### config.mk
export PLATFORM = ihp-sg13g2
export DESIGN_NAME = lfsr_index_finder_flat
export DESIGN_NICKNAME = d
export VERILOG_FILES = /design/src/rtl/lfsr_index_finder_if.sv /design/src/rtl/lfsr_index_finder.sv /design/src/flat_wrapper.sv
export SDC_FILE = /design/constraint.sdc
export NUM_CORES = 1
export LEC_CHECK = 0
export ABC_CLOCK_PERIOD_IN_PS = 1400
export BUFFER_PORTS_ARGS = -buffer_cell sg13g2_buf_2
export CORE_AREA = 24 24 133 136
export CTS_CLUSTER_SIZE = 4
export DETAILED_ROUTE_END_ITERATION = 8
export DIE_AREA = 0 0 157 160
export GPL_ROUTABILITY_DRIVEN = 0
export SYNTH_ARGS = -nofsm -noshare
export SYNTH_HDL_FRONTEND = slang
export SYNTH_SLANG_ARGS = --single-unit
### constraint.sdc
create_clock -name clk -period 1.4 [get_ports clk]
set_input_delay 0.21 -clock clk [delete_from_list [all_inputs] [get_ports clk]]
set_output_delay 0.21 -clock clk [all_outputs]
set_load 0.005 [all_outputs]
### src/rtl/lfsr_index_finder_if.sv
// Request/result bundle for the LFSR index finder: seed and target in, index/found/done/busy out.
// master = requester, slave = finder.
interface lfsr_index_finder_if #(
    parameter int WIDTH = 8
);
    logic             start;
    logic [WIDTH-1:0] sw_in;
    logic [WIDTH-1:0] target;
    logic [WIDTH-1:0] idx;
    logic             found;
    logic             done;
    logic             busy;

    modport master (
        output start, sw_in, target,
        input  idx, found, done, busy
    );

    modport slave (
        input  start, sw_in, target,
        output idx, found, done, busy
    );
endinterface

### src/rtl/lfsr_index_finder.sv
// Purpose: recovers the sequence index of a target value by stepping an LFSR from the seed.
// Latency: index k reported k+1 cycles after acceptance, not-found after MAX_STEPS cycles.
// Backpressure: start is only sampled while idle; requests made while busy are dropped.
module lfsr_index_finder #(
    parameter int               WIDTH     = 8,
    parameter logic [WIDTH-1:0] TAPS      = 'hB8,
    parameter int               MAX_STEPS = 255
) (
    input  logic                clk,
    input  logic                rst_n,
    lfsr_index_finder_if.slave  bus
);

    typedef enum logic {
        IDLE   = 1'b0,
        SEARCH = 1'b1
    } state_t;

    localparam logic [WIDTH-1:0] LAST_CNT  = WIDTH'(MAX_STEPS - 1);
    localparam logic [WIDTH-1:0] NOT_FOUND = {WIDTH{1'b1}};

    state_t           state_q, state_d;
    logic [WIDTH-1:0] lfsr_q, lfsr_d;
    logic [WIDTH-1:0] tgt_q, tgt_d;
    logic [WIDTH-1:0] cnt_q, cnt_d;
    logic [WIDTH-1:0] idx_q, idx_d;
    logic             found_q, found_d;
    logic             done_q, done_d;
    logic             busy_q, busy_d;
    logic [WIDTH-1:0] lfsr_step;

    // Same step as the forward generator, so k steps from the seed lands on index k.
    assign lfsr_step = {lfsr_q[WIDTH-2:0], ^(lfsr_q & TAPS)};

    always_ff @(posedge clk or negedge rst_n) begin
        if (!rst_n) begin
            state_q <= IDLE;
            lfsr_q  <= '0;
            tgt_q   <= '0;
            cnt_q   <= '0;
            idx_q   <= '0;
            found_q <= 1'b0;
            done_q  <= 1'b0;
            busy_q  <= 1'b0;
        end else begin
            state_q <= state_d;
            lfsr_q  <= lfsr_d;
            tgt_q   <= tgt_d;
            cnt_q   <= cnt_d;
            idx_q   <= idx_d;
            found_q <= found_d;
            done_q  <= done_d;
            busy_q  <= busy_d;
        end
    end

    always_comb begin
        state_d = state_q;
        lfsr_d  = lfsr_q;
        tgt_d   = tgt_q;
        cnt_d   = cnt_q;
        idx_d   = idx_q;
        found_d = found_q;
        done_d  = 1'b0;
        busy_d  = busy_q;

        unique case (state_q)
            IDLE: begin
                // Previous result stays visible until the next request is taken.
                if (bus.start) begin
                    lfsr_d  = bus.sw_in;
                    tgt_d   = bus.target;
                    cnt_d   = '0;
                    idx_d   = '0;
                    found_d = 1'b0;
                    busy_d  = 1'b1;
                    state_d = SEARCH;
                end
            end
            SEARCH: begin
                if (lfsr_q == tgt_q) begin
                    idx_d   = cnt_q;
                    found_d = 1'b1;
                    done_d  = 1'b1;
                    busy_d  = 1'b0;
                    state_d = IDLE;
                end else if (cnt_q == LAST_CNT) begin
                    // Index MAX_STEPS would alias index 0, so the period is exhausted here.
                    idx_d   = NOT_FOUND;
                    found_d = 1'b0;
                    done_d  = 1'b1;
                    busy_d  = 1'b0;
                    state_d = IDLE;
                end else begin
                    lfsr_d = lfsr_step;
                    cnt_d  = cnt_q + WIDTH'(1);
                end
            end
            default: state_d = IDLE;
        endcase
    end

    assign bus.idx   = idx_q;
    assign bus.found = found_q;
    assign bus.done  = done_q;
    assign bus.busy  = busy_q;

endmodule

### src/flat_wrapper.sv
// flat-port wrapper written by rule: the top's interface ports become plain ports
module lfsr_index_finder_flat 
#(
    parameter int               WIDTH     = 8,
    parameter logic [WIDTH-1:0] TAPS      = 'hB8,
    parameter int               MAX_STEPS = 255
)
  (clk, rst_n, bus_start, bus_sw_in, bus_target, bus_idx, bus_found, bus_done, bus_busy);
  lfsr_index_finder_if #(.WIDTH(WIDTH)) bus_i ();
  input  logic clk;
  input  logic rst_n;
  input wire logic [$bits(bus_i.start)-1:0] bus_start;
  input wire logic [$bits(bus_i.sw_in)-1:0] bus_sw_in;
  input wire logic [$bits(bus_i.target)-1:0] bus_target;
  output wire logic [$bits(bus_i.idx)-1:0] bus_idx;
  output wire logic [$bits(bus_i.found)-1:0] bus_found;
  output wire logic [$bits(bus_i.done)-1:0] bus_done;
  output wire logic [$bits(bus_i.busy)-1:0] bus_busy;
  assign bus_i.start = bus_start;
  assign bus_i.sw_in = bus_sw_in;
  assign bus_i.target = bus_target;
  assign bus_idx = bus_i.idx;
  assign bus_found = bus_i.found;
  assign bus_done = bus_i.done;
  assign bus_busy = bus_i.busy;
  lfsr_index_finder #(.WIDTH(WIDTH), .TAPS(TAPS), .MAX_STEPS(MAX_STEPS)) u_core (.clk(clk), .rst_n(rst_n), .bus(bus_i));
endmodule
# Yosys cells after proc, flatten, opt, wreduce, memory -nomap -nowiden
# Cells that the tools add are included.
dict set report op_classes {
  addsub 1
  multipliers 0
  n_div 0
  n_lt_le_gt_ge 0
  eq_ne 6
  n_shift 0
  muxes 25
  n_bitwise 1
  reduce_logical 4
}
# operator n
set ops {}
lappend ops {{2-to-1 mux 8 bit} 8}
lappend ops {{one-hot mux 8 bit (2 select lines)} 3}
lappend ops {{2-to-1 mux 1 bit} 11}
lappend ops {{adder 8 x 1 -> 8 bit, second input constant} 1}
lappend ops {{equality test 8 bit} 1}
lappend ops {{equality test 8 bit, second input constant} 1}
lappend ops {{parity 8 bit} 1}
lappend ops {{!= test 2 bit, second input constant} 3}
lappend ops {{one-hot mux 1 bit (2 select lines)} 3}
lappend ops {{AND reduction 2 bit} 2}
lappend ops {{!= test 3 bit, second input constant} 1}
lappend ops {{AND reduction 3 bit} 1}
lappend ops {{NOT 1 bit} 1}
dict set report word_totals {
  ff_bits 36
  latch_bits 0
  ramBits 0
  rom_bits 0
  out_inout_bits 11
  wordCells 45
  mem_count 0
}

# Longest topological paths before layout
# Gate-level depths: netlist (run 1).
dict set report depth {
  depth_word 4
  depth_mapped 8
}

# Least setup slack after synthesis (run 1)
# Ideal clock, no wire load.
dict set report synth_path {
  path_kind {register to register}
  startpoint {register u_core.lfsr_q[5]}
  endpoint {register u_core.lfsr_q[0]}
  setup_ns 0.127
  arrival_ns 1.011
  t_required_ns 1.273
  path_slack_ns 0.261
  stages_incl_launch_ff 7
  period_less_slack_ns 1.139
  cell_sequence {dfrbpq_1 > xnor2_1 > nand4_1 > nor3_2 > buf_8 > o21ai_1 > o21ai_1}
}
dict set report synth_between {
  elab_chain_len 4
}
# item line_no
set synth_rtl {}
lappend synth_rtl {{from (decl)} lfsr_index_finder.sv:23} ;# logic [WIDTH-1:0] lfsr_q, lfsr_d;
lappend synth_rtl {{from (signal assigned)} lfsr_index_finder.sv:47} ;# lfsr_q <= lfsr_d;
lappend synth_rtl {{parity 8 bit} lfsr_index_finder.sv:33} ;# assign lfsr_step = {lfsr_q[WIDTH-2:0], ^(lfsr_q & TAPS)};
lappend synth_rtl {{2-to-1 mux 8 bit} lfsr_index_finder.sv:87} ;# end else if (cnt_q == LAST_CNT) begin
lappend synth_rtl {{2-to-1 mux 8 bit} lfsr_index_finder.sv:81} ;# if (lfsr_q == tgt_q) begin
lappend synth_rtl {{one-hot mux 8 bit (2 select lines)} lfsr_index_finder.sv:67} ;# unique case (state_q)
# Several ways; a longest one is shown, not always the timed one. The select of a mux whose other input is x is not followed.
# A chain may end at the register's enable or synchronous reset.

# Worst setup path in the final report (run 1)
dict set report layout_path {
  startpoint {register u_core.cnt_q[4]}
  endpoint {register u_core.cnt_q[1]}
}
dict set report layout_between {
  elab_chain_len 3
}
# item line_no
set layout_rtl {}
lappend layout_rtl {{from (decl)} lfsr_index_finder.sv:25} ;# logic [WIDTH-1:0] cnt_q, cnt_d;
lappend layout_rtl {{from (signal assigned)} lfsr_index_finder.sv:49} ;# cnt_q <= cnt_d;
lappend layout_rtl {{equality test 8 bit} lfsr_index_finder.sv:87}
lappend layout_rtl {{!= test 2 bit (no line)} -}
lappend layout_rtl {{AND reduction 3 bit (no line)} -}
# No other way between the ends.

==> impl_metrics.ini, run 1 <==
[routing]
num_vias = 1589
wl_per_cell_um = 26.86
drt-total-wl_um = 6768
firstDrtPassIters = 5
viasPerCell = 6.306
drtIter0Drc = 122
ant_nets = 0
drc_errors = 0

[placed_design]
place_hpwl_um = 5202
port_buffers = 29
postPlaceCellArea_mm2 = 0.003747

[setup_path]
reg2reg_depth = 6
worstSetupEndpointType = flop
critPathLaunchType = flop
timing.rr.start = u_core.cnt_q[4]$_DFFE_PN0P_
worst_r2r_endpoint = u_core.cnt_q[1]$_DFFE_PN0P_
crit_arrival_ns = 1.39
critical_path_required_ns = 1.50
path_class = reg -> reg
path_max_fanout = 8
reg2reg_slack_ns = 0.11

[floorplan]
start_util_pct = 29.80
die_h_um = 160
pin_count = 30
die_w_um = 157
num_rows = 28
core_area_mm2 = 0.01153
taps = 0
die_area_mm2 = 0.02512

[pwr]
power_density_mw_per_mm2 = 969.0
ir_worst_vdd_mv = 8.429
p_leak_nw = 493.1

[clock_tree]
cts_tree = built
cts_htree_levels = 3
cts_setup_buffers = 0
clockBufferDepth = 2
cts_root_buf = buf_4
post_cts_resized = 0
clkTransAtPathRegs_ns = 0.04
clk_latency_ns = 0.23
cts_sinks = 36
ctsHoldBuffers = 0
cts_buffers = 9

[sta]
skew_ns = 0.004414
rsz0062_at_grt = no
fin_crit_sh_pct = 91.93
worst_pin_slew_ns = 0.2869
slew-limit-headroom_pct = 88.56
fmax_mhz = 777.0
drv_fanout = 0
tns_ns = 0
slew_viol_final = 0
setup_viol = 0
whs_ns = 0.1654
finalCriticalPeriod_ns = 1.287
finalHoldViolCount = 0

[min_path]
min_path_cells = 3
hold_path_class = in -> reg
holdPathEnd = u_core.lfsr_q[6]$_DFFE_PN0P_
min_from = bus_sw_in[6]

[layout]
final_cell_area_mm2 = 0.003899
fill_cells = 759
register_area_mm2 = 0.001764
fin_nets = 269
drive_gt1_share_pct = 17.46
antennaDiodeCount = 0
multi_input_area_mm2 = 0.001484
area_growth_syn_to_layout_pct = 13.46

[global_route]
grt_pass1_vias = 1632
grt.overflow.total = 0
grt_pass1_wl_um = 10330
busiest_layer = Metal2
use_metal3_pct = 6.438
grt_start_max_net_pins = 9
grtUsagemetal2_pct = 8.773
metal4_usage_pct = 0
grt_usage_pct = 3.752
antenna_found_initial = 0

[logic_synthesis]
yosysTopAreaCell = dfrbpq_1
syn_avg_cell_area_um2 = 17.10
synth_area_leaders = dfrbpq_1 51%, xnor2_1 6.3%, o21ai_1 5.3%
yosysWarnings = 1
synthesis.area_mm2 = 0.003436
syn_inst = 201
synth_top_cell_area_share_pct = 51.32
synth_nets = 220
ys_ff_latch = 36
ys_seq_area_share_pct = 51.32
ys_types = 28

[job]
drv_cap = 0

[status]
outcome = finished, final reports clean
## cell families (layout without fill, tap and decap cells)
logic type / after synthesis / in the layout / synth area share, %
multiplexers: 9 / 9 / 4.752
buffers and inverters: 27 / 78 / 5.491
flip-flops: 36 / 36 / 51.32
AO/OA/AOI/OAI: 51 / 51 / 15.36
XOR/XNOR: 16 / 16 / 6.758
AND/OR/NAND/NOR: 62 / 62 / 16.32
## through the flow
step / setup WS [ns] / total power [W] / utilization (%) / cells
global placement: 0.1691 / 0.003289 / 32.49 / 239
floorplan: 0.2613 / 0.003007 / - / 201
finish: 0.1130 / 0.003778 / 33.81 / 252
CTS: 0.1266 / 0.003799 / 33.81 / 252
detailed placement: 0.1400 / 0.003311 / 32.49 / 239
global route: 0.01813 / 0.003993 / 33.81 / 252
## registers in the layout, summed over array words and instances, names as in the netlist
| name | count |
|---|---|
| u_core.bus.idx | 8 |
| u_core.cnt_q | 8 |
| u_core.lfsr_q | 8 |
| u_core.tgt_q | 8 |
| u_core.bus.busy | 1 |
| u_core.bus.done | 1 |
| u_core.bus.found | 1 |
| u_core.state_q | 1 |
## worst max-delay path, cell delays in order (launching register included)
cell and delay (ns):
dfrbpq_1 0.24, nand3_1 0.19, nor3_2 0.22, or2_1 0.20, buf_2 0.18, nand2_1 0.08, o21ai_1 0.05
## metal layers
metal | up-vias | part of all wire (%) | wire [um]
Metal5 | - | 0.30 | 20
Metal4 | 3 | 3.4 | 228
Metal3 | 45 | 48 | 3219
Metal2 | 705 | 49 | 3300
Metal1 | 836 | - | -
## how the worst max path moves through the flow
stage	startpoint	end	slack, ns	depth (start not counted)
finish	u_core.cnt_q[4]$_DFFE_PN0P_	u_core.cnt_q[1]$_DFFE_PN0P_	0.11	6
global route	u_core.lfsr_q[5]$_DFFE_PN0P_	u_core.bus.idx[1]$_DFFE_PN0P_	0.02	5
CTS	u_core.cnt_q[4]$_DFFE_PN0P_	u_core.cnt_q[3]$_DFFE_PN0P_	0.13	6
detailed placement	u_core.cnt_q[4]$_DFFE_PN0P_	u_core.cnt_q[1]$_DFFE_PN0P_	0.14	6
global placement	u_core.cnt_q[4]$_DFFE_PN0P_	u_core.cnt_q[3]$_DFFE_PN0P_	0.17	6
floorplan	u_core.lfsr_q[5]$_DFFE_PN0P_	u_core.lfsr_q[0]$_DFFE_PN0P_	0.26	6
## cells in the final DEF (no fill, tap or decap), drive strengths merged
cell     n
nor2     8
nand4    2
a221oi   9
or3      1
and4     2
nor3     3
buf     58
a21o     2
o21ai   20
inv     20
dfrbpq  36
nor4     2
mux2     9
a21oi   18
xnor2   15
nand3   16
nand3b   2
a22oi    2
or2      2
xor2     1
and3     1
nand2   20
nor2b    3
## cell usage after synthesis (all sizes together)
cell    count
or3         1
nand3b      2
nor3        3
buf        11
a221oi      9
nor4        2
xor2        1
o21ai      20
nor2        8
a22oi       2
a21oi      18
nand4       2
xnor2      15
a21o        2
nor2b       3
dfrbpq     36
nand3      16
or2         2
and4        2
inv        16
nand2      20
and3        1
mux2        9
## power breakdown
part | internal, W | switching, W
sequential | 0.00200 | 0.000278
combinational | 0.000518 | 0.000506
clock | 0.000243 | 0.000235
## layout make-up
| class | count | share of cell area [%] |
|---|---|---|
| timing repair buffer | 49 | 10.56 |
| multi-input combinational | 138 | 38.06 |
| clock buffer | 9 | 3.350 |
| inverter | 16 | 2.234 |
| sequential | 36 | 45.23 |
| clock inverter | 4 | 0.5584 |
Power figures use the tool's default switching activity.
==> run 2: changes to the inputs <==
--- a/config.mk
+++ b/config.mk
@@ -12,6 +12,7 @@
 export DETAILED_ROUTE_END_ITERATION = 8
 export DIE_AREA = 0 0 157 160
 export GPL_ROUTABILITY_DRIVEN = 0
+export GPL_TIMING_DRIVEN = 0
 export SYNTH_ARGS = -nofsm -noshare
 export SYNTH_HDL_FRONTEND = slang
 export SYNTH_SLANG_ARGS = --single-unit
==> impl_metrics.ini, run 2 (synthesis gave the netlist of run 1 again) <==
[placed_design]
port_buffers = 29
postPlaceCellArea_mm2 = 0.003794
dp_worst_setup_slack_ns = -0.1786
place_hpwl_um = 5380

[routing]
drtIter0Drc = 70
ant_nets = 0
wl_metal2_um = 3624
drt-total-wl_um = 7140
wl_metal3_um = 3402
num_vias = 1641
firstDrtPassIters = 4
metal4_length_um = 112
drc_errors = 0
wl_per_cell_um = 27.05
viasPerCell = 6.216

[setup_path]
path_class = reg -> reg
slowest_stage = dfrbpq_1
critical_path_required_ns = 1.49
critPathLaunchType = flop
slowest_delay_ns = 0.24
cp.buffers_inverters = 3
worstSetupEndpointType = flop
crit_arrival_ns = 1.40
path_max_fanout = 8
cp_top_family = buffers and inverters
worstPathCellList = xnor2_1 -> nand4_1 -> buf_2 -> nor3_2 -> buf_8 -> buf_1 -> a221oi_1
reg2reg_slack_ns = 0.09

[job]
drv_cap = 0

[clock_tree]
cts_sinks = 36
clk_latency_ns = 0.23
cts_root_buf = buf_4
cts_tree = built
clkTransAtPathRegs_ns = 0.04
cts_buffers = 9
cts_htree_levels = 3
clockBufferDepth = 2
ctsHoldBuffers = 0

[sta]
drv_fanout = 0
slew_viol_final = 0
fmax_mhz = 761.7
worst_pin_slew_ns = 0.3214
fin_ws_ns = 0.08712
whs_ns = 0.1608
rsz0062_at_grt = no
finalCriticalPeriod_ns = 1.313
slew-limit-headroom_pct = 87.18
skew_ns = 0.002288
fin_crit_sh_pct = 93.78
setup_viol = 0
tns_ns = 0
finalHoldViolCount = 0

[floorplan]
die_w_um = 157
core_area_mm2 = 0.01153
start_util_pct = 29.80
taps = 0
num_rows = 28
die_area_mm2 = 0.02512
die_h_um = 160
pin_count = 30

[global_route]
grt_usage_pct = 3.973
grt_pass1_vias = 1690
antenna_found_initial = 0
grt_start_max_net_pins = 9
grt_pass1_wl_um = 10900
grt.overflow.total = 0

[layout]
register_area_mm2 = 0.001764
fill_cells = 759
fin_nets = 281
final_cell_mix = 36 x buf_2, 36 x dfrbpq_1, 24 x buf_1
final_cell_area_mm2 = 0.004015
drive_gt1_share_pct = 19.70
antennaDiodeCount = 0
multi_input_area_mm2 = 0.001488
area_growth_syn_to_layout_pct = 16.84

[pwr]
p_leak_nw = 486.0
power_density_mw_per_mm2 = 955.6
ir_worst_vdd_mv = 8.687

[status]
outcome = finished, final reports clean

[min_path]
hold_path_class = in -> reg
run 2: cell count changes in the layout (fill, tap and decap cells not counted), sizes merged:
cell / delta
buf: +12
run 2: layer usage:
layer | track usage [%] | vias up | part of all wire [%]
Metal5 | 0 | - | 0
Metal3 | 6.835 | 21 | 48
Metal4 | 0 | 0 | 1.6
Metal2 | 9.270 | 765 | 51
Metal1 | - | 855 | -
run 2: power breakdown:
part	internal (W)	switching, W	total (W)
registers	0.00200	0.000276	0.00228
logic	0.000553	0.000522	0.00108
clock network	0.000244	0.000237	0.000481
total	0.00280	0.00103	0.00384
run 2: what timing repair did:
item                                    CTS  global route
setup buffers                             4             6
pin swaps                                 3             2
endpoints found under the setup margin   17            21
resized for setup                         1             3
run 2: metrics by stage:
step,util (%),instances,power (W)
floorplan,-,201,0.003007
global placement,32.08,230,0.003305
detailed placement,32.90,243,0.003327
CTS,34.49,260,0.003817
global route,34.82,264,0.004039
finish,34.82,264,0.003837
run 2: cell type report:
class	count	area share [%]
sequential	36	43.92
inverter	16	2.169
clock inverter	4	0.5422
timing repair buffer	52	10.89
multi-input combinational	138	37.05
clock buffer	9	3.254
buffer	9	2.169
run 2: worst paths after layout:
path,startpoint,endpoint,cells past startpoint
min in group asynchronous,rst_n,u_core.tgt_q[1]$_DFFE_PN0P_,2
hold / removal,bus_sw_in[1],u_core.lfsr_q[1]$_DFFE_PN0P_,3
setup / recovery,u_core.lfsr_q[3]$_DFFE_PN0P_,u_core.bus.idx[0]$_DFFE_PN0P_,7
hold reg to reg,u_core.bus.idx[6]$_DFFE_PN0P_,u_core.bus.idx[6]$_DFFE_PN0P_,2
setup reg to reg,u_core.lfsr_q[3]$_DFFE_PN0P_,u_core.bus.idx[0]$_DFFE_PN0P_,7
max in group asynchronous,rst_n,u_core.tgt_q[5]$_DFFE_PN0P_,4
run 2: worst register-to-register path, stage by stage (launching register included):
cell and delay [ns]:
dfrbpq_1 0.24, xnor2_1 0.13, nand4_1 0.13, buf_2 0.12, nor3_2 0.14, buf_8 0.11
buf_1 0.18, a221oi_1 0.13
==> run 3: changes to the inputs <==
--- a/config.mk
+++ b/config.mk
@@ -5,14 +5,14 @@
 export SDC_FILE = /design/constraint.sdc
 export NUM_CORES = 1
 export LEC_CHECK = 0
-export ABC_CLOCK_PERIOD_IN_PS = 1400
 export BUFFER_PORTS_ARGS = -buffer_cell sg13g2_buf_2
-export CORE_AREA = 24 24 133 136
+export CORE_AREA = 24 24 108 111
 export CTS_CLUSTER_SIZE = 4
 export DETAILED_ROUTE_END_ITERATION = 8
-export DIE_AREA = 0 0 157 160
+export DIE_AREA = 0 0 132 135
 export GPL_ROUTABILITY_DRIVEN = 0
 export GPL_TIMING_DRIVEN = 0
+export PLACE_DENSITY = 0.72
 export SYNTH_ARGS = -nofsm -noshare
 export SYNTH_HDL_FRONTEND = slang
 export SYNTH_SLANG_ARGS = --single-unit
==> impl_metrics.ini, run 3 (synthesis gave the netlist of run 1 again) <==
[status]
outcome = finished, final reports clean

[sta]
worst_pin_slew_ns = 0.2966
finalHoldViolCount = 0
slew_viol_final = 0
slew-limit-headroom_pct = 88.17
fin_crit_sh_pct = 93.08
tns_ns = 0
skew_ns = 0.004695
finalCriticalPeriod_ns = 1.303
drv_fanout = 0
setup_viol = 0
rsz0062_at_grt = no
fmax_mhz = 767.4

[floorplan]
start_util_pct = 49.19
die_h_um = 135
num_rows = 22
core_area_mm2 = 0.006985
die_area_mm2 = 0.01782
die_w_um = 132
taps = 0
pin_count = 30

[layout]
area_growth_syn_to_layout_pct = 16.95
fill_cells = 387
antennaDiodeCount = 0
multi_input_area_mm2 = 0.001488
final_cell_mix = 35 x buf_2, 33 x dfrbpq_1, 25 x buf_1
register_area_mm2 = 0.001769
drive_gt1_share_pct = 20.45
layout_commonest_cell = buf_2
fin_nets = 281

[placed_design]
port_buffers = 29
place_hpwl_um = 5095

[clock_tree]
clkTransAtPathRegs_ns = 0.04
cts_buffers = 9
cts_sinks = 36
cts_htree_levels = 3
clockBufferDepth = 2
ctsHoldBuffers = 0
cts_root_buf = buf_4
cts_tree = built
clk_latency_ns = 0.22

[setup_path]
critical_path_required_ns = 1.49
crit_arrival_ns = 1.39
reg2reg_slack_ns = 0.1
worstPathCellList = xnor2_1 -> nand4_1 -> buf_2 -> nor3_2 -> buf_8 -> buf_1 -> a221oi_1
critPathLaunchType = flop
cp_top_family = buffers and inverters
path_class = reg -> reg
worstSetupEndpointType = flop
cp.buffers_inverters = 3
worst_r2r_endpoint = u_core.bus.idx[4]$_DFFE_PN0P_
reg2reg_depth = 7
timing.rr.start = u_core.lfsr_q[4]$_DFFE_PN0P_
slowest_delay_ns = 0.24
path_max_fanout = 8
slowest_stage = dfrbpq_1

[routing]
viasPerCell = 6.348
drtIter0Drc = 135
num_vias = 1676
wl_per_cell_um = 26.08
firstDrtPassIters = 4
wl_metal2_um = 3575
drc_errors = 0
top_layer = Metal4
drt-total-wl_um = 6884
ant_nets = 0
wl_metal3_um = 3142
metal4_length_um = 166

[pwr]
p_leak_nw = 206.5
p_int_w = 0.002808
pwr-share-comb_pct = 27.8
swShare_pct = 26.92
total_power_w = 0.003843
ir_worst_vdd_mv = 11.19
seq_power_share_pct = 59.7
p_switching_w = 0.001035
power_density_mw_per_mm2 = 956.2
clockPowerShare_pct = 12.5

[global_route]
grt_pass1_vias = 1729
grt_pass1_wl_um = 10970
grt.overflow.total = 0
grt_start_max_net_pins = 9
antenna_found_initial = 0
grt_usage_pct = 5.525

[min_path]
holdPathEnd = u_core.lfsr_q[4]$_DFFE_PN0P_
min_path_cells = 3
hold_path_class = in -> reg
min_from = bus_sw_in[4]

[job]
drv_cap = 0
-- run 3: timing repair --
item / in CTS / in global routing
pin swaps: 3 / 5
setup buffers: 5 / 5
setup endpoints to repair: 18 / 19
endpoints found under the hold margin: 0 / 0
resized for setup: 2 / 5
-- run 3: power groups by stage --
stage / logic (W) / registers (W) / clock network (W)
after floorplan: 0.000765 / 0.00224 / 0
after global placement: 0.000992 / 0.00231 / 0
after detailed placement: 0.00102 / 0.00230 / 0
after CTS: 0.00104 / 0.00229 / 0.000490
after global routing: 0.00120 / 0.00234 / 0.000532
final: 0.00107 / 0.00229 / 0.000481
-- run 3: metal layers --
metal   vias up  global-route usage (%)
Metal1      857                       -
Metal2      783                   13.95
Metal3       36                   8.806
Metal4        0                       0
Metal5        -                       0
-- run 3: worst max-delay path by stage --
stage | startpoint | endpoint | slack, ns | depth (start not counted)
after floorplan | u_core.lfsr_q[5]$_DFFE_PN0P_ | u_core.lfsr_q[0]$_DFFE_PN0P_ | 0.26 | 6
after global placement | u_core.lfsr_q[5]$_DFFE_PN0P_ | u_core.lfsr_q[0]$_DFFE_PN0P_ | 0.0001 | 6
after detailed placement | u_core.lfsr_q[5]$_DFFE_PN0P_ | u_core.bus.idx[4]$_DFFE_PN0P_ | -0.20 | 6
after CTS | u_core.lfsr_q[7]$_DFFE_PN0P_ | u_core.lfsr_q[7]$_DFFE_PN0P_ | 0.03 | 7
after global routing | u_core.lfsr_q[3]$_DFFE_PN0P_ | u_core.bus.idx[4]$_DFFE_PN0P_ | 0.004 | 7
final | u_core.lfsr_q[4]$_DFFE_PN0P_ | u_core.bus.idx[4]$_DFFE_PN0P_ | 0.1 | 7
-- run 3: per-stage QoR --
stage / hold WS, ns / setup WS [ns] / cell area [um2] / cells / utilization (%)
5_1_grt: 0.1593 / 0.003573 / 4019 / 264 / 57.53
2_1_floorplan: 0.2753 / 0.2613 / 3436 / 201 / -
3_3_place_gp: 0.2815 / 0.0001482 / 3700 / 230 / 52.96
6_report: 0.1681 / 0.09690 / 4019 / 264 / 57.53
4_1_cts: 0.1606 / 0.02945 / 3986 / 261 / 57.06
3_5_place_dp: 0.2887 / -0.2042 / 3794 / 243 / 54.31
-- run 3: layout make-up --
| type | instances | share of cell area (%) |
|---|---|---|
| flip-flops and latches | 36 | 44.02 |
| multi-input cells | 138 | 37.02 |
| repair buffers | 52 | 10.84 |
| clock buffers | 9 | 3.251 |
| plain buffers | 9 | 2.167 |
| inverters | 16 | 2.167 |
| clock inverters | 4 | 0.5418 |
-- run 3: worst reg2reg max path: stages, from the launching register on --
cell	delay, ns
dfrbpq_1	0.24
xnor2_1	0.13
nand4_1	0.12
buf_2	0.12
nor3_2	0.14
buf_8	0.12
buf_1	0.17
a221oi_1	0.13
